## src/rtl/zrle_blk_ctrl_if.sv

```systemverilog
// Handshake bundle between the block sequencer, its upstream flag source and
// the attached zrle encoder.
//   slave  : zrle_blk_ctrl side (receives start/flags, drives zrle controls)
//   master : environment side (drives start/flags, models zrle and downstream)
// Optional macro ZRLE_BLK_CTRL_PERF_EN adds cyc_cnt_o and stall_cnt_o.
interface zrle_blk_ctrl_if #(
  parameter int unsigned BLK_LEN_W = 16,
  parameter int unsigned WCNT_W    = 16
);
  logic                 start_i;
  logic [BLK_LEN_W-1:0] blk_len_i;
  logic                 busy_o;
  logic                 done_o;
  logic [WCNT_W-1:0]    word_cnt_o;
  logic                 nz_i;
  logic                 vld_i;
  logic                 rdy_o;
  logic                 zrle_is_one_o;
  logic                 zrle_flush_o;
  logic                 zrle_vld_o;
  logic                 zrle_rdy_i;
  logic                 zrle_idle_i;
  logic                 zrle_dvld_i;
  logic                 zrle_drdy_i;
`ifdef ZRLE_BLK_CTRL_PERF_EN
  logic [31:0]          cyc_cnt_o;
  logic [31:0]          stall_cnt_o;
`endif

  modport slave (
    input  start_i, blk_len_i, nz_i, vld_i,
    input  zrle_rdy_i, zrle_idle_i, zrle_dvld_i, zrle_drdy_i,
    output busy_o, done_o, word_cnt_o, rdy_o,
    output zrle_is_one_o, zrle_flush_o, zrle_vld_o
`ifdef ZRLE_BLK_CTRL_PERF_EN
    , output cyc_cnt_o, stall_cnt_o
`endif
  );

  modport master (
    output start_i, blk_len_i, nz_i, vld_i,
    output zrle_rdy_i, zrle_idle_i, zrle_dvld_i, zrle_drdy_i,
    input  busy_o, done_o, word_cnt_o, rdy_o,
    input  zrle_is_one_o, zrle_flush_o, zrle_vld_o
`ifdef ZRLE_BLK_CTRL_PERF_EN
    , input cyc_cnt_o, stall_cnt_o
`endif
  );
endinterface

```

## src/rtl/zrle_blk_ctrl.sv

```systemverilog
// Block sequencer for one zrle encoder instance. Accepts a block length,
// forwards upstream nonzero flags into zrle, raises flush on the last element,
// waits for zrle to drain to idle, then pulses done_o. Counts encoded words
// leaving zrle (saturating) and holds the count until the next start.
//
// Ports
//   clk_i  : clock
//   rst_i  : synchronous active-high reset (zrle shares it)
//   bus    : zrle_blk_ctrl_if.slave
//            start_i/blk_len_i in, busy_o/done_o/word_cnt_o out,
//            nz_i/vld_i in, rdy_o out (upstream element handshake),
//            zrle_is_one_o/zrle_flush_o/zrle_vld_o out, zrle_rdy_i/zrle_idle_i in,
//            zrle_dvld_i/zrle_drdy_i in (zrle output handshake, snooped)
// Optional macro ZRLE_BLK_CTRL_PERF_EN adds cyc_cnt_o (start..done inclusive)
// and stall_cnt_o (RUN cycles with vld_i high and zrle not ready).
//
// state | meaning
// IDLE  | waiting for start_i; upstream blocked
// RUN   | passing elements into zrle; flush on element len_q
// DRAIN | flush taken, waiting for zrle_idle_i
// DONE  | one-cycle done_o pulse, back to IDLE
module zrle_blk_ctrl #(
  parameter int unsigned BLK_LEN_W = 16,
  parameter int unsigned WCNT_W    = 16
) (
  input  logic           clk_i,
  input  logic           rst_i,
  zrle_blk_ctrl_if.slave bus
);

  typedef enum logic [1:0] {IDLE, RUN, DRAIN, DONE} state_t;

  state_t               state_q;
  logic [BLK_LEN_W-1:0] len_q;
  logic [BLK_LEN_W-1:0] elem_cnt_q;
  logic [WCNT_W-1:0]    word_cnt_q;
  logic                 busy_q;
  logic                 done_q;

  logic in_run;
  logic last_elem;
  logic elem_acc;
  logic word_hs;

  assign in_run    = (state_q == RUN);
  assign last_elem = (elem_cnt_q == len_q);
  assign elem_acc  = in_run & bus.vld_i & bus.zrle_rdy_i;
  // Words can still leave zrle after the flush handshake, so DRAIN counts too.
  assign word_hs   = ((state_q == RUN) || (state_q == DRAIN)) & bus.zrle_dvld_i & bus.zrle_drdy_i;

  assign bus.rdy_o         = in_run & bus.zrle_rdy_i;
  assign bus.zrle_vld_o    = in_run & bus.vld_i;
  assign bus.zrle_is_one_o = in_run & bus.nz_i;
  assign bus.zrle_flush_o  = in_run & last_elem;

  assign bus.busy_o     = busy_q;
  assign bus.done_o     = done_q;
  assign bus.word_cnt_o = word_cnt_q;

  always_ff @(posedge clk_i) begin
    if (rst_i) begin
      state_q    <= IDLE;
      len_q      <= '0;
      elem_cnt_q <= '0;
      word_cnt_q <= '0;
      busy_q     <= 1'b0;
      done_q     <= 1'b0;
    end else begin
      done_q <= 1'b0;
      if (word_hs && (word_cnt_q != '1)) begin
        word_cnt_q <= word_cnt_q + WCNT_W'(1);
      end
      case (state_q)
        IDLE: begin
          if (bus.start_i) begin
            len_q      <= bus.blk_len_i;
            elem_cnt_q <= '0;
            word_cnt_q <= '0;
            busy_q     <= 1'b1;
            state_q    <= RUN;
          end
        end
        RUN: begin
          if (elem_acc) begin
            elem_cnt_q <= elem_cnt_q + BLK_LEN_W'(1);
            if (last_elem) begin
              state_q <= DRAIN;
            end
          end
        end
        DRAIN: begin
          // Only entered on the flush edge, so idle seen here is post-flush idle.
          if (bus.zrle_idle_i) begin
            state_q <= DONE;
            done_q  <= 1'b1;
          end
        end
        DONE: begin
          busy_q  <= 1'b0;
          state_q <= IDLE;
        end
        default: state_q <= IDLE;
      endcase
    end
  end

`ifdef ZRLE_BLK_CTRL_PERF_EN
  logic [31:0] cyc_cnt_q;
  logic [31:0] stall_cnt_q;

  assign bus.cyc_cnt_o   = cyc_cnt_q;
  assign bus.stall_cnt_o = stall_cnt_q;

  always_ff @(posedge clk_i) begin
    if (rst_i) begin
      cyc_cnt_q   <= '0;
      stall_cnt_q <= '0;
    end else if ((state_q == IDLE) && bus.start_i) begin
      // The accepting cycle itself is the first counted cycle.
      cyc_cnt_q   <= 32'd1;
      stall_cnt_q <= '0;
    end else begin
      if ((state_q != IDLE) && (cyc_cnt_q != '1)) begin
        cyc_cnt_q <= cyc_cnt_q + 32'd1;
      end
      if (in_run && bus.vld_i && !bus.zrle_rdy_i && (stall_cnt_q != '1)) begin
        stall_cnt_q <= stall_cnt_q + 32'd1;
      end
    end
  end
`endif

endmodule

```

## src/flat_wrapper.sv

```systemverilog
// flat-port wrapper written by rule: the top's interface ports become plain ports
module zrle_blk_ctrl_flat 
#(
  parameter int unsigned BLK_LEN_W = 16,
  parameter int unsigned WCNT_W    = 16
)
  (clk_i, rst_i, bus_start_i, bus_blk_len_i, bus_nz_i, bus_vld_i, bus_zrle_rdy_i, bus_zrle_idle_i, bus_zrle_dvld_i, bus_zrle_drdy_i, bus_busy_o, bus_done_o, bus_word_cnt_o, bus_rdy_o, bus_zrle_is_one_o, bus_zrle_flush_o, bus_zrle_vld_o);
  zrle_blk_ctrl_if #(.BLK_LEN_W(BLK_LEN_W), .WCNT_W(WCNT_W)) bus_i ();
  input  logic clk_i;
  input  logic rst_i;
  input wire logic [$bits(bus_i.start_i)-1:0] bus_start_i;
  input wire logic [$bits(bus_i.blk_len_i)-1:0] bus_blk_len_i;
  input wire logic [$bits(bus_i.nz_i)-1:0] bus_nz_i;
  input wire logic [$bits(bus_i.vld_i)-1:0] bus_vld_i;
  input wire logic [$bits(bus_i.zrle_rdy_i)-1:0] bus_zrle_rdy_i;
  input wire logic [$bits(bus_i.zrle_idle_i)-1:0] bus_zrle_idle_i;
  input wire logic [$bits(bus_i.zrle_dvld_i)-1:0] bus_zrle_dvld_i;
  input wire logic [$bits(bus_i.zrle_drdy_i)-1:0] bus_zrle_drdy_i;
  output wire logic [$bits(bus_i.busy_o)-1:0] bus_busy_o;
  output wire logic [$bits(bus_i.done_o)-1:0] bus_done_o;
  output wire logic [$bits(bus_i.word_cnt_o)-1:0] bus_word_cnt_o;
  output wire logic [$bits(bus_i.rdy_o)-1:0] bus_rdy_o;
  output wire logic [$bits(bus_i.zrle_is_one_o)-1:0] bus_zrle_is_one_o;
  output wire logic [$bits(bus_i.zrle_flush_o)-1:0] bus_zrle_flush_o;
  output wire logic [$bits(bus_i.zrle_vld_o)-1:0] bus_zrle_vld_o;
  assign bus_i.start_i = bus_start_i;
  assign bus_i.blk_len_i = bus_blk_len_i;
  assign bus_i.nz_i = bus_nz_i;
  assign bus_i.vld_i = bus_vld_i;
  assign bus_i.zrle_rdy_i = bus_zrle_rdy_i;
  assign bus_i.zrle_idle_i = bus_zrle_idle_i;
  assign bus_i.zrle_dvld_i = bus_zrle_dvld_i;
  assign bus_i.zrle_drdy_i = bus_zrle_drdy_i;
  assign bus_busy_o = bus_i.busy_o;
  assign bus_done_o = bus_i.done_o;
  assign bus_word_cnt_o = bus_i.word_cnt_o;
  assign bus_rdy_o = bus_i.rdy_o;
  assign bus_zrle_is_one_o = bus_i.zrle_is_one_o;
  assign bus_zrle_flush_o = bus_i.zrle_flush_o;
  assign bus_zrle_vld_o = bus_i.zrle_vld_o;
  zrle_blk_ctrl #(.BLK_LEN_W(BLK_LEN_W), .WCNT_W(WCNT_W)) u_core (.clk_i(clk_i), .rst_i(rst_i), .bus(bus_i));
endmodule
```

## config.mk

```make
export PLATFORM = asap7
export DESIGN_NAME = zrle_blk_ctrl_flat
export DESIGN_NICKNAME = d
export VERILOG_FILES = /design/src/rtl/zrle_blk_ctrl_if.sv /design/src/rtl/zrle_blk_ctrl.sv /design/src/flat_wrapper.sv
export SDC_FILE = /design/constraint.sdc
export NUM_CORES = 1
export LEC_CHECK = 0
export BUFFER_PORTS_ARGS = -buffer_cell BUFx4_ASAP7_75t_R
export CORE_UTILIZATION = 40
export CORNER = BC
export CTS_BUF_LIST = BUFx8_ASAP7_75t_R
export DETAILED_ROUTE_END_ITERATION = 7
export PLACE_DENSITY = 0.6
export SLEW_MARGIN = 30
export SYNTH_ARGS = -nofsm -noshare
export SYNTH_HDL_FRONTEND = slang
export SYNTH_SLANG_ARGS = --single-unit
```

## constraint.sdc

```tcl
# times in ps, capacitances in fF
create_clock -name clk_i -period 250 [get_ports clk_i]
set_clock_uncertainty 10 [all_clocks]
set_input_delay 25 -clock clk_i [delete_from_list [all_inputs] [get_ports clk_i]]
set_output_delay 25 -clock clk_i [all_outputs]
set_load 2 [all_outputs]
```

Yosys cells after proc, flatten, opt, wreduce, memory -nomap -nowiden
Cells that the tools add are included.
W data, S select, Z words.
{"block": "totals", "elab_cells": 49, "register_bits": 52, "out_inout_bits": 22, "input_bits": 25}
{"block": "classes", "n_reduce_logical": 10, "bitwise": 8, "n_addsub": 2, "muxes": 14, "n_eq_ne": 9}
{"op": "$mux W16", "n": 5}
{"op": "$add A16 B1 Y16 const B", "n": 2}
{"op": "$pmux W16 S2", "n": 1}
{"op": "$eq A16 B16 Y1", "n": 1}
{"op": "$ne A16 B16 Y1 const B", "n": 1}
{"op": "$mux W2", "n": 4}
{"op": "$ne A2 B2 Y1 const B", "n": 4}
{"op": "$pmux W2 S4", "n": 1}
{"op": "$and A1 B1 Y1", "n": 7}
{"op": "$eq A2 B2 Y1 const B", "n": 2}
{"op": "$reduce_and A2 Y1", "n": 2}
{"op": "$reduce_and A4 Y1", "n": 1}
{"op": "$reduce_bool A2 Y1", "n": 2}
{"op": "$reduce_and A3 Y1", "n": 1}
{"op": "$eq A2 B1 Y1 const B", "n": 1}
{"op": "$logic_not A2 Y1", "n": 1}
{"op": "$mux W1", "n": 2}
{"op": "$pmux W1 S2", "n": 1}
{"op": "$reduce_or A2 Y1", "n": 1}
{"op": "$logic_and A1 B1 Y1", "n": 1}
{"op": "$logic_or A1 B1 Y1", "n": 1}
{"op": "$not A1 Y1", "n": 1}

Depth between registers and ports, before layout
Gate-level depths: netlist of the first run.
{"block": "depth", "word_depth": 8, "ltp_mapped": 7, "depth_no_buf": 5}

Worst setup path before layout of the first run
OpenSTA, ideal clock, no wires.
{"block": "synth_path", "kind": "reg2reg", "startpoint": "register u_core.elem_cnt_q[3]", "endpoint": "register u_core.elem_cnt_q[13]", "path_stages_with_launch": 7, "n_path_buf": 1, "setup_time_ps": 14.9, "required_time_ps": 225.1, "arrival_time_ps": 205.2, "period_less_slack_ps": 230.1, "slack_ps": 19.9, "cell_sequence": "DFFHQNx1 > OR4x1 > OR5x1 > OR5x1 > BUFx3 > XOR2x2 > AND2x4"}
{"block": "synth_via", "elab_chain_len": 3}
{"element": "start: declaration", "line_no": "zrle_blk_ctrl.sv:35", "text": "logic [BLK_LEN_W-1:0] elem_cnt_q;"}
{"element": "start signal: assignment", "line_no": "zrle_blk_ctrl.sv:85", "text": "elem_cnt_q <= elem_cnt_q + BLK_LEN_W'(1);"}
{"element": "$add A16 B1 Y16", "line_no": "zrle_blk_ctrl.sv:85"}
{"element": "$mux W16", "line_no": "zrle_blk_ctrl.sv:84", "text": "if (elem_acc) begin"}
{"element": "$pmux W16 S2", "line_no": "zrle_blk_ctrl.sv:73", "text": "case (state_q)"}
No other way between the ends. The select of a mux whose other input is x is not followed.
A chain may end at the register's enable or synchronous reset.

Worst setup path after layout of the first run
{"block": "layout_path", "startpoint": "register u_core.len_q[13]", "endpoint": "output bus_zrle_flush_o"}
{"block": "layout_via", "elab_chain_len": 2}
{"element": "start: declaration", "line_no": "zrle_blk_ctrl.sv:34", "text": "logic [BLK_LEN_W-1:0] len_q;"}
{"element": "start signal: assignment", "line_no": "zrle_blk_ctrl.sv:76", "text": "len_q <= bus.blk_len_i;"}
{"element": "$eq A16 B16 Y1", "line_no": "zrle_blk_ctrl.sv:46", "text": "assign last_elem = (elem_cnt_q == len_q);"}
{"element": "$and A1 B1 Y1", "line_no": "zrle_blk_ctrl.sv:54", "text": "assign bus.zrle_flush_o = in_run & last_elem;"}
{"element": "end: declaration", "line_no": "flat_wrapper.sv:24", "text": "output wire logic [$bits(bus_i.zrle_flush_o)-1:0] bus_zrle_flush_o;"}
No other way between the ends.

==> results of run 1 <==
[layout by cell type, fill, tap and decap left out, types with 5 or more instances in the layout]
master    count
NOR2x1        7
XNOR2x2      18
AND3x1       17
AND2x2       10
INVx1        28
OAI21x1      14
AND4x1        5
BUFx4        46
OR3x1        11
OR2x2        10
NAND2x1      23
OR4x1         7
OR5x1         5
BUFx8         6
DFFHQNx1     52
OA211x2      24
BUFx3        14
XOR2x2        6
[where the power goes]
group          switching (mW)  internal (mW)
combinational          0.0358         0.0517
sequential            0.00805          0.325
clock                   0.100          0.111
[sequential cells by signal (all words and copies together), names as in the netlist]
name                   flops
u_core.state_q             2
u_core.bus.word_cnt_o     16
u_core.bus.busy_o          1
u_core.elem_cnt_q         16
u_core.bus.done_o          1
u_core.len_q              16
[path summary, 6_finish.rpt]
| path | end | slack (ps) |
|---|---|---|
| setup / recovery | bus_zrle_flush_o | 7 |
| hold / removal | u_core.len_q[8] | 1 |
| setup reg to reg | u_core.elem_cnt_q[13] | 16 |
| hold reg to reg | u_core.bus.busy_o | 26 |
[final cells by class]
cell class | count | area (sq um)
Clock buffer | 6 | 1.05
Clock inverter | 2 | 0.0875
Fill cell | 486 | 44.9
Inverter | 26 | 1.14
Multi-Input combinational cell | 182 | 20.1
Sequential cell | 52 | 15.2
Tap cell | 70 | 2.04
Timing Repair Buffer | 64 | 6.36
[repair_timing]
| action | in CTS | in global routing |
|---|---|---|
| hold endpoints to repair | 3 | 0 |
| hold buffers | 2 | 0 |
| endpoints found under the setup margin | 1 | 1 |
| gates resized for setup | 1 | 1 |
| setup buffers | 5 | 0 |
[cells by family after synthesis]
| family | after synthesis | share of synthesized area (%) |
|---|---|---|
| XOR/XNOR | 25 | 10.7 |
| flip-flops | 52 | 40.4 |
| buffers and inverters | 42 | 6.26 |
| AND/OR/NAND/NOR | 108 | 27.4 |
| AO/OA/AOI/OAI | 49 | 15.2 |
[worst register-to-register path, stage by stage (launching register included)]
cell and delay [ps]:
DFFHQNx1 40, BUFx3 18, OR4x1 28, OR5x1 36, OR5x1 49, XOR2x2 33, AND2x4 13
[cell usage after synthesis (2+ instances only)]
cell      number  area, sq um
OR2x2         10        0.875
BUFx3          3        0.262
XOR2x2         6        0.962
OA211x2       24         2.80
NOR2x1         7        0.612
AND4x1         5        0.510
BUFx2         13        0.948
AND3x1        18         1.57
AO21x1         3        0.262
AOI21x1        4        0.467
NOR3x1         2        0.321
OR3x1         11        0.962
OR5x1          5        0.583
OR4x1          7        0.714
DFFHQNx1      52         15.2
OR4x2          2        0.233
AND2x2        10        0.875
INVx1         26         1.14
NAND2x1       23         2.01
XNOR2x2       18         2.89
OAI21x1       14         1.63
OR3x4          2        0.262
[layer usage]
metal  up-vias  GRT usage (%)
M7           -              0
M6           0              0
M5           0           2.08
M4          27           2.66
M3          99           11.3
M2        1329           14.3
M1        1053              -
==> impl_metrics.env, run 1 <==
export IMPL_path_cells="XNOR2x2 > AND4x1 > AND5x1 > AND3x4 > AND2x2 > BUFx4"
export IMPL_critPathMaxFanout=3
export IMPL_worst_slack_ps=6.96
export IMPL_synth_seq_cells=52
export IMPL_hold_class="input pin to flip-flop"
export IMPL_m2_length_um=288
export IMPL_rows=35
export IMPL_drc=0
export IMPL_cp_start_kind="flip-flop"
export IMPL_finalInstanceArea_sq_um=46.0
export IMPL_stdcell_count=402
export IMPL_antenna_left=0
export IMPL_core_sq_um=90.8
export IMPL_finalHoldViolCount=0
export IMPL_wl_m3_um=286
export IMPL_p_total_uw=631
export IMPL_final_util_pct=50.6
export IMPL_worst_slew_pin_slew_ps=93.2
export IMPL_drt_pass1_iter_count=2
export IMPL_yosys_warnings=1
export IMPL_first_iter_violations=42
export IMPL_post_drt_wl_per_cell_um=1.63
export IMPL_grt_first_pass_wirelength_um=1110
export IMPL_max_freq_mhz=4110
export IMPL_crit_required_ps=215
export IMPL_grt_max_degree=27
export IMPL_finalCritPeriodShare_pct=97.2
export IMPL_relSlewSlack_pct=70.9
export IMPL_path_buf_inv=1
export IMPL_final_nets=356
export IMPL_postSynthAreaPerCell_sq_um=0.136
export IMPL_dr_max_layer_used="M5"
export IMPL_wirelength_um=654
export IMPL_static_leakage_power_nw=30.8
export IMPL_synthCells=276
export IMPL_cts_buffers=5
export IMPL_ys_types=33
export IMPL_clockBufferDepth=2
export IMPL_powerDensity_nw_per_um2=13700
export IMPL_syn_nets=301
export IMPL_grt_remaining_overflow=0
export IMPL_crit_family="simple AND/OR/NAND/NOR gates"
export IMPL_hold_worst_slack_ps=1.44
export IMPL_syn_area_sq_um=37.5
export IMPL_status="completed"
export IMPL_grt_pass1_vias=2464
export IMPL_hpwl_um=505
export IMPL_slowest_delay_ps=42
export IMPL_cts_tree="done"
export IMPL_port_buffers=46
export IMPL_r2r_start="u_core.elem_cnt_q[2]"
export IMPL_clk_latency_ps=38
export IMPL_crit_path_end_kind="output pin"
export IMPL_via_count=2508
export IMPL_post_place_ws_ps=21.1
export IMPL_crit_start="u_core.len_q[13]"
export IMPL_clock_sinks=52
export IMPL_dieArea_sq_um=137
export IMPL_htreeDepth=2
export IMPL_ir_worst_vdd_mv=2.91
export IMPL_drv_slew=0
export IMPL_initial_core_util_pct=41.3
export IMPL_drive_gt1_share_pct=44.6
export IMPL_dieHeight_um=11.7
export IMPL_min_from="bus_blk_len_i[8]"
export IMPL_place_area_sq_um=44.1
export IMPL_setup_worst_path_class="flip-flop to output pin"
export IMPL_gp_congestion=0.520
export IMPL_vias_per_cell=6.24
export IMPL_clk_pin_slew_ps=15
export IMPL_cap_violations=0
export IMPL_setup_viol=0
export IMPL_ios=47
export IMPL_whs_path_depth=2
export IMPL_num_antenna_cells=0
export IMPL_route_m4_wl_um=51
export IMPL_synthArstFlopShare_pct=0
export IMPL_critPathSlowestCell="DFFHQNx1"
export IMPL_grtUsageTotal_pct=6.18
export IMPL_cts_root_buf="BUFx8"
export IMPL_ys_seq_area_share_pct=40.4
export IMPL_critPathArrivalTime_ps=208
export IMPL_dp_cells=387
export IMPL_period_needed_ps=243
export IMPL_rsz0062_at_grt="no"
export IMPL_die_x_um=11.7
export IMPL_reg2reg_depth=6
export IMPL_syn2layout_area_growth_pct=22.5
export IMPL_cp_num_cells=6
export IMPL_synth_main_ff_cell="DFFHQNx1"
export IMPL_setup_tns_ps=0
No activity file was read; power rests on OpenSTA's default activity.
==> run 2: changes to the inputs <==
- GPL_TIMING_DRIVEN: not set -> 0
==> run 2 against run 1 <==
Non-clock buffer count grew 6. Die area unchanged. Register-to-register slack got worse by 8 ps. Sequential share of layout area decreased by 0.11 points. Sequential power hardly changed. Utilization is 0.27 points higher. Fmax fell by 0.36%. First-iteration DRC count grew 43%. Global-route usage up 0.085 points. Sequential cell count unchanged. Largest power group unchanged.
==> impl_metrics.env, run 2 (same netlist as run 1, synthesis figures left out) <==
export IMPL_syn2layout_area_growth_pct=23.2
export IMPL_drc=0
export IMPL_reg2reg_to="u_core.elem_cnt_q[13]"
export IMPL_via_count=2511
export IMPL_relSlewSlack_pct=84.4
export IMPL_setup_tns_ps=0
export IMPL_cap_violations=0
export IMPL_core_sq_um=90.8
export IMPL_static_leakage_power_nw=30.7
export IMPL_switchingPower_uw=149
export IMPL_setup_viol=0
export IMPL_min_from="bus_blk_len_i[12]"
export IMPL_crit_required_ps=215
export IMPL_antenna_left=0
export IMPL_min_to="u_core.len_q[12]"
export IMPL_rows=35
export IMPL_cts_tree="done"
export IMPL_dieArea_sq_um=137
export IMPL_place_area_sq_um=44.1
export IMPL_r2r_slack_ps=9
export IMPL_layout_commonest_cell="DFFHQNx1"
export IMPL_whs_path_depth=2
export IMPL_cts_root_buf="BUFx8"
export IMPL_initial_core_util_pct=41.3
export IMPL_gp_congestion=0.539
export IMPL_setup_worst_path_class="flip-flop to output pin"
export IMPL_critPathMaxFanout=2
export IMPL_wirelength_um=667
export IMPL_num_antenna_cells=0
export IMPL_crit_path_end_kind="output pin"
export IMPL_clock_sinks=52
export IMPL_critPathArrivalTime_ps=209
export IMPL_drt_pass1_iter_count=4
export IMPL_clkPwrFrac_pct=34.1
export IMPL_die_x_um=11.7
export IMPL_htreeDepth=2
export IMPL_grt_remaining_overflow=0
export IMPL_swShare_pct=23.4
export IMPL_cts_buffers=5
export IMPL_drv_slew=0
export IMPL_clk_pin_slew_ps=15
export IMPL_pwr_share_seq_pct=52.1
export IMPL_vias_per_cell=6.15
export IMPL_worst_slew_pin_slew_ps=50.0
export IMPL_ir_worst_vdd_mv=4.00
export IMPL_period_needed_ps=244
export IMPL_hpwl_um=516
export IMPL_ios=47
export IMPL_status="completed"
export IMPL_drive_gt1_share_pct=46.4
export IMPL_finalHoldViolCount=0
export IMPL_final_nets=362
export IMPL_path_cells="XNOR2x2 > AND4x1 > AND5x1 > AND3x4 > AND2x2 > BUFx4"
export IMPL_hold_class="input pin to flip-flop"
export IMPL_finalCritPeriodShare_pct=97.6
export IMPL_max_freq_mhz=4100
export IMPL_grt_first_pass_wirelength_um=1120
export IMPL_critPathSlowestCell="DFFHQNx2"
export IMPL_grt_pass1_vias=2440
export IMPL_slowest_delay_ps=46
export IMPL_finalInstanceArea_sq_um=46.2
export IMPL_pwr_share_comb_pct=13.8
export IMPL_internal_power_uw=489
export IMPL_clk_latency_ps=39
export IMPL_grtUsageTotal_pct=6.26
export IMPL_grt_max_degree=16
export IMPL_dieHeight_um=11.7
export IMPL_layout_common_cells="DFFHQNx1 (50), BUFx4 (45), INVx1 (27)"
export IMPL_rsz0062_at_grt="no"
export IMPL_cp_start_kind="flip-flop"
export IMPL_powerDensity_nw_per_um2=13800
export IMPL_port_buffers=45
export IMPL_first_iter_violations=60
export IMPL_clockBufferDepth=2
export IMPL_reg2reg_depth=7
export IMPL_r2r_start="u_core.elem_cnt_q[2]"
export IMPL_post_drt_wl_per_cell_um=1.63
-- run 2: cell count changes in the layout (fill, tap and decap cells not counted) --
cell and delta:
BUFx4 -1, DFFHQNx2 +2, BUFx2 +15, INVx1 -1
INVx4 +1, BUFx3 -6, DFFHQNx1 -2, BUFx6f -2
-- run 2: area by class of cell --
cell class,instances,area [sq um]
multi-input combinational,182,20.1
timing repair buffer,54,5.32
fill,479,44.6
tap,70,2.04
sequential,52,15.2
clock inverter,2,0.131
buffer,16,1.21
inverter,26,1.14
clock buffer,6,1.05
-- run 2: worst max-delay path, delay by kind of cell (launching register included) --
family / cells / cell delay [ps]
buffers and inverters: 1 / 18
XOR/XNOR: 1 / 23
flip-flops: 1 / 46
AND/OR/NAND/NOR: 4 / 84
-- run 2: repair_timing --
action,4_1_cts,5_1_grt
endpoints found under the setup margin,1,1
endpoints found under the hold margin,3,2
hold buffers,2,2
resized for setup,4,0
setup buffers,4,1
-- run 2: worst max path at each step --
stage / start / endpoint / slack, ps / cells past startpoint
finish: u_core.elem_cnt_q[13] / bus_zrle_flush_o / 6 / 6
global route: u_core.elem_cnt_q[13] / bus_zrle_flush_o / 0.08 / 6
CTS: u_core.elem_cnt_q[13] / bus_zrle_flush_o / 1 / 6
detailed placement: u_core.elem_cnt_q[1] / u_core.elem_cnt_q[13] / 11 / 6
global placement: u_core.elem_cnt_q[1] / u_core.elem_cnt_q[13] / 11 / 6
floorplan: u_core.elem_cnt_q[3] / u_core.elem_cnt_q[13] / 20 / 6
-- run 2: power groups by stage --
stage	clock [mW]	sequential, mW	combinational [mW]
after CTS	0.221	0.333	0.0877
after global routing	0.229	0.333	0.0922
final	0.217	0.332	0.0883
after detailed placement	0	0.343	0.0854
after floorplan	0	0.342	0.0625
after global placement	0	0.343	0.0853
-- run 2: through the flow --
step | std cells | setup slack (ps) | power, mW | utilization [%] | hold WS (ps)
after floorplan | 276 | 19.9 | 0.405 | - | 15.7
after global placement | 391 | 10.9 | 0.429 | 48.6 | 25.6
after detailed placement | 391 | 11.1 | 0.429 | 48.6 | 26.1
after CTS | 405 | 1.37 | 0.641 | 50.6 | 1.60
after global routing | 408 | 0.0782 | 0.654 | 50.9 | 0.0677
final | 408 | 6.08 | 0.638 | 50.9 | 1.62
-- run 2: per-layer routing --
layer | vias up | wire (um) | share of wire (%) | GRT usage (%)
M1 | 1065 | - | - | -
M2 | 1316 | 287 | 43 | 14.7
M3 | 102 | 298 | 45 | 11.8
M4 | 28 | 56 | 8.4 | 2.57
M5 | 0 | 25 | 3.7 | 1.62
M6 | 0 | 0 | 0 | 0
M7 | - | 0 | 0 | 0
